==> config.mk <==
export PLATFORM = ihp-sg13g2
export DESIGN_NAME = instr_seq
export DESIGN_NICKNAME = d
export VERILOG_FILES = /design/src/rtl/proc_pkg.sv /design/src/rtl/instr_seq_exec_timer.sv /design/src/rtl/instr_seq.sv
export SDC_FILE = /design/constraint.sdc
export NUM_CORES = 1
export LEC_CHECK = 0
export ABC_AREA = 0
export BUFFER_PORTS_ARGS = -buffer_cell sg13g2_buf_4
export CELL_PAD_IN_SITES_DETAIL_PLACEMENT = 0
export CELL_PAD_IN_SITES_GLOBAL_PLACEMENT = 2
export CORE_MARGIN = 24
export CORE_UTILIZATION = 37
export CTS_BUF_LIST = sg13g2_buf_16
export CTS_CLUSTER_DIAMETER = 50
export DETAILED_ROUTE_END_ITERATION = 12
export GPL_TIMING_DRIVEN = 0
export PLACE_DENSITY_LB_ADDON = 0.1
export SYNTH_ARGS = -nofsm -noshare
export SYNTH_HDL_FRONTEND = slang
export SYNTH_SLANG_ARGS = --single-unit
==> constraint.sdc <==
create_clock -name clk -period 1.23 [get_ports clk]
set_input_delay 0.1845 -clock clk [delete_from_list [all_inputs] [get_ports clk]]
set_output_delay 0.1845 -clock clk [all_outputs]
set_load 0.03 [all_outputs]
==> src/rtl/proc_pkg.sv <==
// Shared encodings for the 8-bit basic processor: sequencer states, opcodes, instruction fields.
// Combinational helpers only; no latency and no flow control.
package proc_pkg;

    typedef enum logic [2:0] {
        ST_IDLE     = 3'd0,
        ST_FETCH    = 3'd1,
        ST_LOAD     = 3'd2,
        ST_DECODE   = 3'd3,
        ST_IMM      = 3'd4,
        ST_IMM_LOAD = 3'd5,
        ST_EXEC     = 3'd6,
        ST_HALT     = 3'd7
    } state_e;

    localparam logic [3:0] OP_NOP = 4'b0000;
    localparam logic [3:0] OP_MVI = 4'b1100;
    localparam logic [3:0] OP_HLT = 4'b1111;

    localparam int OPC_MSB = 7;
    localparam int OPC_LSB = 4;
    localparam int RSV_BIT = 3;
    localparam int DST_MSB = 2;
    localparam int DST_LSB = 0;

    function automatic logic [3:0] opcode_of(input logic [7:0] instr);
        return instr[OPC_MSB:OPC_LSB];
    endfunction

    function automatic logic [2:0] dst_of(input logic [7:0] instr);
        return instr[DST_MSB:DST_LSB];
    endfunction

endpackage

==> src/rtl/instr_seq_exec_timer.sv <==
// Loadable down-counter; done is high while the count sits at zero (decoded from the flop).
// One cycle from load to the loaded value appearing; no backpressure.
module exec_timer (
    input  logic       clk,
    input  logic       rst,
    input  logic       load,
    input  logic [3:0] load_val,
    input  logic       en,
    output logic       done
);

    logic [3:0] count_q;
    logic [3:0] count_d;

    always_comb begin
        count_d = count_q;
        if (load) begin
            count_d = load_val;
        end else if (en && (count_q != 4'd0)) begin
            count_d = count_q - 4'd1;
        end
    end

    always_ff @(posedge clk or posedge rst) begin
        if (rst) begin
            count_q <= 4'd0;
        end else begin
            count_q <= count_d;
        end
    end

    assign done = (count_q == 4'd0);

endmodule

==> src/rtl/instr_seq.sv <==
// Fetch/decode/execute sequencer: 3+EXEC_CYCLES cycles per single-byte op, 5+EXEC_CYCLES for MVI.
// No backpressure: memory answers one cycle after mem_rd, start is ignored while busy.
module instr_seq #(
    parameter int         EXEC_CYCLES = 3,
    parameter logic [3:0] OP_MVI      = proc_pkg::OP_MVI,
    parameter logic [3:0] OP_HLT      = proc_pkg::OP_HLT
) (
    input  logic       clk,
    input  logic       rst,
    input  logic       start,
    output logic [7:0] mem_addr,
    output logic       mem_rd,
    input  logic [7:0] mem_data,
    output logic [3:0] ctr1,
    output logic       exec_strobe,
    output logic       busy,
    output logic       wr_en,
    output logic [2:0] wr_addr,
    output logic [7:0] wr_data,
    output logic       halted
);
    import proc_pkg::*;

    localparam logic [3:0] EXEC_LAST = 4'(EXEC_CYCLES - 1);

    state_e     state_q, state_d;
    logic [7:0] pc_q, pc_d;
    logic [7:0] ir_q, ir_d;
    logic [7:0] imm_q, imm_d;
    logic       mem_rd_q, mem_rd_d;
    logic [3:0] ctr1_q, ctr1_d;
    logic       exec_strobe_q, exec_strobe_d;
    logic       wr_en_q, wr_en_d;
    logic       go_exec;
    logic       timer_done;
    logic       rsv_unused;

    always_comb begin
        state_d       = state_q;
        pc_d          = pc_q;
        ir_d          = ir_q;
        imm_d         = imm_q;
        mem_rd_d      = 1'b0;
        ctr1_d        = OP_NOP;
        exec_strobe_d = 1'b0;
        wr_en_d       = 1'b0;
        go_exec       = 1'b0;

        case (state_q)
            ST_IDLE, ST_HALT: begin
                if (start) begin
                    state_d  = ST_FETCH;
                    pc_d     = 8'd0;
                    mem_rd_d = 1'b1;
                end
            end
            ST_FETCH: state_d = ST_LOAD;
            ST_LOAD: begin
                ir_d    = mem_data;
                pc_d    = pc_q + 8'd1;
                state_d = ST_DECODE;
            end
            ST_DECODE: begin
                if (opcode_of(ir_q) == OP_HLT) begin
                    state_d = ST_HALT;
                end else if (opcode_of(ir_q) == OP_MVI) begin
                    state_d  = ST_IMM;
                    mem_rd_d = 1'b1;
                end else begin
                    go_exec = 1'b1;
                end
            end
            ST_IMM: state_d = ST_IMM_LOAD;
            ST_IMM_LOAD: begin
                imm_d   = mem_data;
                pc_d    = pc_q + 8'd1;
                go_exec = 1'b1;
            end
            ST_EXEC: begin
                if (timer_done) begin
                    state_d  = ST_FETCH;
                    mem_rd_d = 1'b1;
                end else begin
                    ctr1_d = opcode_of(ir_q);
                end
            end
            default: state_d = ST_IDLE;
        endcase

        // Outputs are registered, so the first EXEC cycle's values are set on entry.
        if (go_exec) begin
            state_d       = ST_EXEC;
            ctr1_d        = opcode_of(ir_q);
            exec_strobe_d = 1'b1;
            wr_en_d       = (opcode_of(ir_q) == OP_MVI);
        end
    end

    always_ff @(posedge clk or posedge rst) begin
        if (rst) begin
            state_q       <= ST_IDLE;
            pc_q          <= 8'd0;
            ir_q          <= 8'd0;
            imm_q         <= 8'd0;
            mem_rd_q      <= 1'b0;
            ctr1_q        <= OP_NOP;
            exec_strobe_q <= 1'b0;
            wr_en_q       <= 1'b0;
        end else begin
            state_q       <= state_d;
            pc_q          <= pc_d;
            ir_q          <= ir_d;
            imm_q         <= imm_d;
            mem_rd_q      <= mem_rd_d;
            ctr1_q        <= ctr1_d;
            exec_strobe_q <= exec_strobe_d;
            wr_en_q       <= wr_en_d;
        end
    end

    exec_timer u_exec_timer (
        .clk      (clk),
        .rst      (rst),
        .load     (go_exec),
        .load_val (EXEC_LAST),
        .en       (state_q == ST_EXEC),
        .done     (timer_done)
    );

    assign rsv_unused  = ir_q[RSV_BIT];
    assign mem_addr    = pc_q;
    assign mem_rd      = mem_rd_q;
    assign ctr1        = ctr1_q;
    assign exec_strobe = exec_strobe_q;
    assign wr_en       = wr_en_q;
    assign wr_addr     = dst_of(ir_q);
    assign wr_data     = imm_q;
    assign busy        = (state_q != ST_IDLE) && (state_q != ST_HALT);
    assign halted      = (state_q == ST_HALT);

endmodule

Word-level counts from Yosys, hierarchy flattened
Index checks and enable logic that the tools add are counted.
{ "word_totals": {"register_bits": 38, "input_bits": 11, "out_inout_bits": 28, "elab_cells": 61} }
{ "op_classes": {"addsub": 2, "eq_ne": 14, "n_mux": 23, "reduce_logical": 13} }
{ "op_table": {"columns": ["operator", "count"], "rows": [
  ["two-way mux 4 bit", 5],
  ["one-hot mux 3 bit (6 select lines)", 1],
  ["one-hot mux 8 bit (2 select lines)", 1],
  ["two-way mux 3 bit", 5],
  ["== test 3 bit, second input constant", 4],
  ["inequality test 3 bit, second input constant", 3],
  ["adder 8 x 1 -> 8 bit, second input constant", 1],
  ["== test 4 bit, second input constant", 2],
  ["two-way mux 1 bit", 8],
  ["two-way mux 8 bit", 1],
  ["nonzero test 7 bit", 1],
  ["== test 3 x 2 -> 1 bit, second input constant", 2],
  ["logical NOT 4 bit", 1],
  ["inequality test 4 bit, second input constant", 1],
  ["AND reduction 4 bit", 1],
  ["nonzero test 2 bit", 2],
  ["nonzero test 4 bit", 1],
  ["OR reduction 2 bit", 2],
  ["subtractor 4 x 1 -> 4 bit, second input constant", 1],
  ["== test 3 x 1 -> 1 bit, second input constant", 1],
  ["logical NOT 3 bit", 1],
  ["one-hot mux 1 bit (3 select lines)", 1],
  ["nonzero test 3 bit", 1],
  ["logical AND 1 bit", 2],
  ["other kinds (3)", 3]
]} }

Logic depth before layout (Yosys ltp)
Gate-level depths: netlist (run 1).
{ "logic_depth": {"depth_word": 6, "depth_mapped": 6, "ltp_nobuf": 4} }

Hierarchy
From an unflattened synthesis (run 1), not the netlist that was laid out.
{ "hier_totals": {"hier_cells": 174, "hier_area_um2": 3236.8} }
{ "by_module_without_submodules": {"columns": ["mod", "instances", "cells_per_inst", "area_each_um2"], "rows": [
  ["instr_seq", 1, 147, 2821.3],
  ["exec_timer", 1, 27, 415.5]
]} }

Least setup slack after synthesis (run 1)
OpenSTA, ideal clock, no wires.
{ "synth_path": {"path_kind": "reg2reg", "from": "register state_q[0]", "to": "register pc_q[2], in the netlist mem_addr[2]", "setup_time_ps": 127, "arrival_ps": 882, "required_ps": 1103, "path_slack_ps": 220, "path_stages_with_launch": 6, "path_buffers": 1, "period_less_slack_ps": 1010, "cell_sequence": "dfrbpq_1 -> buf_2 -> nor2_1 -> a22oi_1 -> nor2b_1 -> a21oi_1"} }
{ "synth_between": {"elab_chain_cells": 4, "word_cells_on_any_way": 10, "classes_between": "eq/ne: 4; mux: 1; reduce/logical: 5"} }
{ "synth_rtl": {"columns": ["item", "line_no", "text"], "rows": [
  ["start, declared", "instr_seq.sv:26", "state_e state_q, state_d;"],
  ["start signal, assigned", "instr_seq.sv:110", "state_q <= state_d;"],
  ["== test 3 bit (tied with other cells)", "instr_seq.sv:49", "case (state_q)"],
  ["OR reduction 2 bit, on equally long branches", null, null],
  ["inequality test 2 bit (no source line) or nonzero test 2 bit (tied branches)", null, null],
  ["AND reduction 2 bit (no source line)", null, null],
  ["end signal, assigned", "instr_seq.sv:111", "pc_q <= pc_d;"],
  ["end, declared", "instr_seq.sv:27", "logic [7:0] pc_q, pc_d;"]
]} }
Several ways; a longest one is shown, not always the timed one.
A chain may end at the register's enable or synchronous reset.

Worst setup path after layout (run 1)
{ "layout_path": {"from": "register state_q[2]", "to": "register pc_q[4], in the netlist mem_addr[4]"} }
Same word-level chain as after synthesis.

==> flow_summary.ini, run 1 <==
[place]
gp_congestion = 0.5027
place_inst = 209
numPortBuffers = 38
dp_hpwl_mm = 4.761

[setup_path]
worstSetupPathType = register to register
crit_chain = buf_16 > buf_4 > and2_2 > a22oi_1 > buf_4 > buf_4 > or3_1 > a21oi_1
cp.required_ps = 1260
endpoint_kind = register
slowest_delay_ps = 210
reg2reg_depth = 8
r2r-end = mem_addr[4]
path_common_cell = buf_4
r2r_slack_ps = 80
cp.buffers_inverters = 4
arrival_ps = 1180
r2r-start = state_q[2]
worstSetupStartpointType = register
cpMaxStageDelayCell = dfrbpq_1
crit_fanout = 8
crit_family = buffers and inverters

[power]
p_seq_share_pct = 41.9
p_sw_mw = 1.602
p_leak_nw = 268.3
p_total_mw = 5.917
swShare_pct = 27.08
p_int_mw = 4.314
powerDensity_mw_per_mm2 = 1381
comb_power_share_pct = 33.2
clockPowerShare_pct = 25.0
ir_worst_vdd_mv = 9.859

[finish]
mostFrequentLayoutCells = buf_4 (42), dfrbpq_1 (37), mux2_1 (17)
synthToLayoutAreaGrowth_pct = 35.30
register_area_mm2 = 0.001813
multiInputGateArea_mm2 = 0.001210
final_common_cell = buf_4
nets = 233
layout-drive-gt1-share_pct = 28.70
antenna_cells = 0
fillers = 445
layoutNonFillerInstCount = 223

[routing]
route.metal3.wl_mm = 2.710
totalWireLength_mm = 6.186
wl_metal2_mm = 3.460
first_pass_iters = 3
postRouteAntennaNets = 0
routedWlPerCell_um = 27.74
wl_metal4_um = 15
vias_per_cell = 6.018
dr_total_vias = 1342
initialDrtViolationCount = 133
drcViolationCount = 0

[yosys]
yosys_warnings = 1
synth-seq-area-share_pct = 57.25
avgSynthCellArea_um2 = 19.91
synthTopCellsByArea = dfrbpq_1 (57%), mux2_1 (9.7%), o21ai_1 (3.4%), and2_1 (2.9%), a21oi_1 (2.6%)
synth_top_area_cell = dfrbpq_1
synth_cell_types = 31
synth-seq-cells = 37
synthDominantCellAreaShare_pct = 57.25
synth_fp_nets = 170
synth_area_mm2 = 0.003166
synthCells = 159

[die]
start_util_pct = 39.52
die_x_um = 140.5
num_io_pins = 39
die_h_um = 140.5
die-area_mm2 = 0.01974
coreArea_mm2 = 0.008012
tap_cells = 0
placementRows = 23

[timing]
fanout_violations = 0
setup_viol = 0
rsz0062_at_grt = false
hold_viol = 0
fin_skew_ps = 1.947
max_freq_ghz = 0.8722
slew_headroom_pct = 87.23
worst_slew_pin_slew_ps = 320.1
min_period_over_period_pct = 93.21
finalCriticalPeriod_ps = 1146
fin_setup_tns_ps = 0
slew_viol_final = 0

[flow_run]
drv_cap = 0

[grt]
antenna_found_initial = 0
gr-usage-all-layers_pct = 4.604
grt_pass1_vias = 1488
gr-total-overflow = 0
grt_pass1_wl_mm = 9.835
grt_start_max_net_pins = 9

[worst_hold_path]
hold_path_startpoint = mem_data[4]
hold_end = ir_q[4]
hp-class = primary input to register
min_path_cells = 2

[clock_tree]
clockRootBuffer = buf_16
htreeDepth = 3
cts.clk_slew.worst_paths_ps = 20
cts_buffer_depth = 2
cts_hold_buf = 0
cts_tree = built
clock_sinks = 37
clock_latency_ps = 160
cts_buffers = 9

[outcome]
outcome = finished, final reports clean
worst reg2reg max path: stages, from the launching register on:
cell	delay [ps]
dfrbpq_1	210
buf_16	90
buf_4	100
and2_2	120
a22oi_1	90
buf_4	100
buf_4	90
or3_1	150
a21oi_1	70
worst max-delay path by stage:
stage                     from     endpoint  slack (ps)  cells after the start
global placement           rst       mem_rd        -110                      2
finish              state_q[2]  mem_addr[4]          80                      8
global route        state_q[0]         busy          10                      5
floorplan                  rst      ctr1[0]         190                      1
detailed placement  state_q[2]   wr_data[0]        -210                      7
CTS                 state_q[2]  mem_addr[7]          20                      8
cell families (layout without fill, tap and decap cells):
family	Yosys count	count (layout)	share of synthesized area, %
AND/OR/NAND/NOR	56	56	17.02
flip-flops	37	37	57.25
AO/OA/AOI/OAI	33	33	10.83
multiplexers	17	17	9.742
buffers and inverters	15	79	4.699
XOR/XNOR	1	1	0.4585
metrics by stage:
stage	util [%]	cell area, um^2	worst slack [ps]	hold slack, ps
3_5_place_dp	47.49	3805	-207.4	266.3
4_1_cts	53.03	4249	15.80	212.2
5_1_grt	53.46	4284	11.16	210.7
6_report	53.46	4284	83.52	220.6
2_1_floorplan	-	3166	194.6	265.7
3_3_place_gp	46.40	3718	-110.2	278.5
power by group through the flow:
stage | Combinational (mW) | Sequential (mW) | Clock, mW
6_report | 1.96 | 2.48 | 1.48
3_5_place_dp | 1.91 | 2.49 | 0
3_3_place_gp | 1.82 | 2.49 | 0
5_1_grt | 2.13 | 2.52 | 1.56
2_1_floorplan | 1.01 | 2.66 | 0
4_1_cts | 1.94 | 2.48 | 1.51
synth_stat cells:
master / number
or3_1: 2
dfrbpq_1: 37
nor2b_1: 5
inv_1: 8
or3_2: 4
nand2b_1: 1
nand2_1: 7
or4_1: 1
nor3_2: 1
nor3_1: 1
mux2_1: 17
buf_1: 3
and2_1: 10
or2_1: 4
buf_2: 1
and2_2: 1
buf_16: 1
nand3b_1: 1
and4_1: 1
a21oi_1: 9
nand3_1: 1
a21o_1: 6
nand4_1: 3
nor2_1: 11
a221oi_1: 3
and3_1: 1
xnor2_1: 1
buf_4: 2
nor4_1: 1
a22oi_1: 3
o21ai_1: 12
registers in the layout, indices dropped and copies added, names as in the netlist, 3 cells and up:
name	cells
state_q	3
ir_q	7
mem_addr	8
ctr1	4
u_exec_timer.count_q	4
wr_data	8
per-layer routing:
metal   share of wire (%)  up-vias  GRT usage (%)
Metal3                 44        6          7.022
Metal5                  0        -              0
Metal2                 56      617          11.97
Metal4               0.24        0              0
Metal1                  -      719              -
final cells by class:
type	instances	area share, %
Buffer	7	2.457
Clock buffer	9	9.530
Clock inverter	3	0.3812
Inverter	8	1.017
Multi-Input combinational cell	107	28.25
Sequential cell	37	42.31
Timing Repair Buffer	52	16.05
what timing repair did:
| item | in CTS | in global routing |
|---|---|---|
| setup endpoints to repair | 17 | 21 |
| pin swaps | 1 | 2 |
| setup buffers | 1 | 1 |
| resized for setup | 5 | 6 |
Note: power is estimated with default switching activity, not from simulation.
==> inputs of run 2 (changes only) <==
- SETUP_SLACK_MARGIN: unset -> 0.2
==> run 2 against run 1 <==
Net effect:
- core utilization up 3.6 points
- cell area rose by 6.8%
- first-iteration DRC count down 23%
- critical path depth stayed put
- highest routed layer unchanged
- power rose by 5.9%
- largest cell class unchanged
- sequential power about the same
==> flow_summary.ini, run 2 (synthesis results as in run 1) <==
[outcome]
outcome = finished, final reports clean

[clock_tree]
clock_latency_ps = 160
htreeDepth = 3
clock_sinks = 37
cts_buffer_depth = 2
cts_tree = built
clockRootBuffer = buf_16
cts_hold_buf = 0
cts_buffers = 9
cts.clk_slew.worst_paths_ps = 20

[power]
p_leak_nw = 256.9
p_total_mw = 6.269
powerDensity_mw_per_mm2 = 1370
ir_worst_vdd_mv = 15.24

[routing]
totalWireLength_mm = 6.367
drcViolationCount = 0
postRouteAntennaNets = 0
wl_metal2_mm = 3.580
wl_metal4_um = 104
vias_per_cell = 5.803
first_pass_iters = 4
route.metal3.wl_mm = 2.682
routedWlPerCell_um = 26.75
dr_total_vias = 1381
initialDrtViolationCount = 103

[grt]
grt_start_max_net_pins = 9
gr-usage-all-layers_pct = 4.661
grt_pass1_wl_mm = 9.864
antenna_found_initial = 0
gr-total-overflow = 0
grt_pass1_vias = 1426

[die]
die_x_um = 140.5
placementRows = 23
die-area_mm2 = 0.01974
tap_cells = 0
coreArea_mm2 = 0.008012
start_util_pct = 39.52
num_io_pins = 39
die_h_um = 140.5

[finish]
utilization_pct = 57.09
register_area_mm2 = 0.001818
multiInputGateArea_mm2 = 0.001241
layoutNonFillerInstCount = 238
final_common_cell = buf_4
mostFrequentLayoutCells = buf_4 (42), dfrbpq_1 (34), buf_1 (20)
layout-drive-gt1-share_pct = 34.45
fin_area_mm2 = 0.004574
fillers = 428
nets = 248
antenna_cells = 0
synthToLayoutAreaGrowth_pct = 44.47

[timing]
slew_viol_final = 0
setup_ws_ps = 186.8
fanout_violations = 0
holdWs_ps = 222.0
finalCriticalPeriod_ps = 1043
fin_setup_tns_ps = 0
min_period_over_period_pct = 84.81
hold_viol = 0
fin_skew_ps = 1.827
rsz0062_at_grt = true
slew_headroom_pct = 90.62
worst_slew_pin_slew_ps = 235.3
max_freq_ghz = 0.9586
setup_viol = 0

[place]
place_inst = 209
dpl_worst_slack_ps = -225.4
dp_hpwl_mm = 4.788
numPortBuffers = 38
post_dp_cell_area_mm2 = 0.003807
gp_congestion = 0.5004

[setup_path]
worstSetupStartpointType = register
slowest_delay_ps = 200
arrival_ps = 1070
cpMaxStageDelayCell = dfrbpq_2
crit_family = buffers and inverters
crit_chain = buf_16 > buf_16 > and2_2 > a22oi_1 > buf_4 > buf_8 > o21ai_1 > a21oi_1
path_common_cell = buf_16
worstSetupPathType = register to register
endpoint_kind = register
crit_fanout = 7
cp.buffers_inverters = 4
cp.required_ps = 1260

[worst_hold_path]
hp-class = primary input to register

[flow_run]
drv_cap = 0
[run 2: cell types whose count changed in the layout (fill, tap and decap cells not counted), moves of 3 or more]
| cell | change |
|---|---|
| buf_1 | +8 |
| buf_8 | +4 |
| dfrbpq_1 | -3 |
| dfrbpq_2 | +3 |
[run 2: cell type report]
cell class	instances	area share [%]
sequential	37	39.75
multi-input combinational	107	27.13
timing repair buffer	67	20.03
clock buffer	9	8.925
buffer	7	2.816
inverter	8	0.9917
clock inverter	3	0.3570
[run 2: final timing paths]
path | start | end | slack (ps) | cells after the start
max | state_q[2] | mem_addr[3] | 190 | 8
min | mem_data[7] | wr_data[7] | 220 | 2
max reg2reg | state_q[2] | mem_addr[3] | 190 | 8
min reg2reg | state_q[1] | state_q[2] | 270 | 1
max in group asynchronous | rst | ir_q[4] | 580 | 4
min in group asynchronous | rst | u_exec_timer.count_q[1] | 360 | 3
[run 2: worst reg2reg max path: cells and delay by family, from the launching register on]
family | cells | stage delay [ps]
buf+inv | 4 | 320
compound gates | 3 | 300
flops | 1 | 200
simple gates | 1 | 100
[run 2: layer usage]
layer	up-vias	share of wire [%]	GRT usage (%)
Metal1	747	-	-
Metal3	19	42	6.735
Metal4	0	1.6	0
Metal2	615	56	12.61
Metal5	-	0	0
[run 2: timing repair]
action,in CTS,in global routing
gates cloned,0,0
pin swaps,9,10
setup endpoints to repair,35,30
setup buffers,13,4
resized for setup,26,9
[run 2: where the power goes]
part | switching (mW) | internal (mW)
Clock | 0.397 | 1.07
Combinational | 1.06 | 1.26
Sequential | 0.205 | 2.28
==> inputs of run 3 (changes only) <==
- clock period: 1.23 -> 1 ns (I/O delays scaled with it)
==> run 3 against run 2 <==
Net effect:
- the run now ends with setup timing unresolved
- combinational power increased by 33%
- via count increased by 7.4%
- clock-buffer cell count unchanged
==> flow_summary.ini, run 3 (synthesis results as in run 1) <==
[clock_tree]
cts_buffers = 9
cts.clk_slew.worst_paths_ps = 20
clock_latency_ps = 160
cts_tree = built
cts_hold_buf = 0
htreeDepth = 3
clockRootBuffer = buf_16
cts_buffer_depth = 2
clock_sinks = 37

[timing]
setup_ws_ps = -53.84
hold_viol = 0
setup_viol = 21
max_freq_ghz = 0.9489
holdWs_ps = 185.3
fin_skew_ps = 3.620
slew_headroom_pct = 91.79
slew_viol_final = 0
worst_slew_pin_slew_ps = 205.8
min_period_over_period_pct = 105.4
finalCriticalPeriod_ps = 1054
fanout_violations = 0
rsz0062_at_grt = true

[place]
numPortBuffers = 38
gp_congestion = 0.4936
dp_hpwl_mm = 4.796
post_dp_cell_area_mm2 = 0.003850

[worst_hold_path]
hp-class = primary input to register
hold_path_startpoint = mem_data[6]
min_path_cells = 2
hold_end = ir_q[6]

[finish]
nets = 256
utilization_pct = 59.15
final_common_cell = buf_4
synthToLayoutAreaGrowth_pct = 49.68
mostFrequentLayoutCells = buf_4 (41), dfrbpq_1 (28), buf_1 (20)
layout-drive-gt1-share_pct = 40.40
antenna_cells = 0
fin_area_mm2 = 0.004739

[routing]
wl_metal4_um = 144
initialDrtViolationCount = 135
top_layer_used = Metal4
route.metal3.wl_mm = 2.806
wl_metal2_mm = 3.819
vias_per_cell = 5.932
totalWireLength_mm = 6.770
drcViolationCount = 0
postRouteAntennaNets = 0
first_pass_iters = 4
dr_total_vias = 1483
routedWlPerCell_um = 27.08

[die]
die_h_um = 140.5
coreArea_mm2 = 0.008012
num_io_pins = 39
tap_cells = 0
die_x_um = 140.5
die-area_mm2 = 0.01974
start_util_pct = 39.52
placementRows = 23

[setup_path]
arrival_ps = 1090
worstSetupStartpointType = register
r2r_slack_ps = -50
reg2reg_depth = 8
cp.required_ps = 1040
worstSetupPathType = register to register
r2r-start = state_q[2]
crit_fanout = 8
endpoint_kind = register
r2r-end = mem_addr[4]

[grt]
grt_pass1_vias = 1556
grt_start_max_net_pins = 9
antenna_found_initial = 0
gr-usage-all-layers_pct = 4.926
gr-total-overflow = 0
grt_pass1_wl_mm = 10.35

[outcome]
violations = setup timing
outcome = finished with violations

[power]
p_total_mw = 7.985
ir_worst_vdd_mv = 18.88
powerDensity_mw_per_mm2 = 1685
p_leak_nw = 251.4

[flow_run]
drv_cap = 0
-- run 3: cell count changes in the layout (fill, tap and decap cells not counted), sizes merged --
cell / before / now
inv: 11 / 15
buf: 83 / 91
-- run 3: how the worst max path moves through the flow --
stage	startpoint	end	slack (ps)	depth (start not counted)
floorplan	state_q[2]	mem_addr[4]	70	5
global placement	state_q[1]	ir_q[2]	-50	3
detailed placement	state_q[2]	mem_addr[4]	-400	8
CTS	state_q[2]	mem_addr[4]	-50	8
global route	state_q[2]	mem_addr[4]	-110	8
finish	state_q[2]	mem_addr[4]	-50	8
-- run 3: through the flow --
stage | cells | TNS (ps) | worst slack, ps
after floorplan | 159 | 0 | 69.44
after global placement | 197 | -530.4 | -50.30
after detailed placement | 209 | -8885 | -399.9
after CTS | 245 | -374.5 | -50.17
after global routing | 250 | -1516 | -107.8
final | 250 | -396.0 | -53.84
-- run 3: repair_timing --
action | CTS | global route
setup endpoints to repair | 59 | 55
setup buffers | 20 | 5
gates resized for setup | 39 | 8
pin swaps | 14 | 13
-- run 3: per-layer routing --
metal | vias to the layer above | track usage (%)
Metal2 | 685 | 12.75
Metal4 | 0 | 0
Metal1 | 770 | -
Metal5 | - | 0
Metal3 | 28 | 7.561
-- run 3: power breakdown --
| group | internal [mW] | switching (mW) | total (mW) |
|---|---|---|---|
| registers | 2.82 | 0.251 | 3.07 |
| logic | 1.68 | 1.40 | 3.08 |
| clock network | 1.33 | 0.514 | 1.84 |
| total | 5.82 | 2.16 | 7.98 |
-- run 3: area by class of cell --
type                    instances  area, um^2
inverters                       8       45.36
plain buffers                   7       128.8
repair buffers                 75        1027
flip-flops and latches         37        1829
clock inverters                 7       38.10
multi-input cells             107        1263
clock buffers                   9       408.2
fillers                       404        3273
-- run 3: critical path, cell delays in order (launching register included) --
cell	delay, ps
dfrbpq_2	200
buf_16	80
buf_16	60
and2_2	100
a22oi_1	100
buf_4	110
buf_8	80
or3_1	140
a21oi_2	70
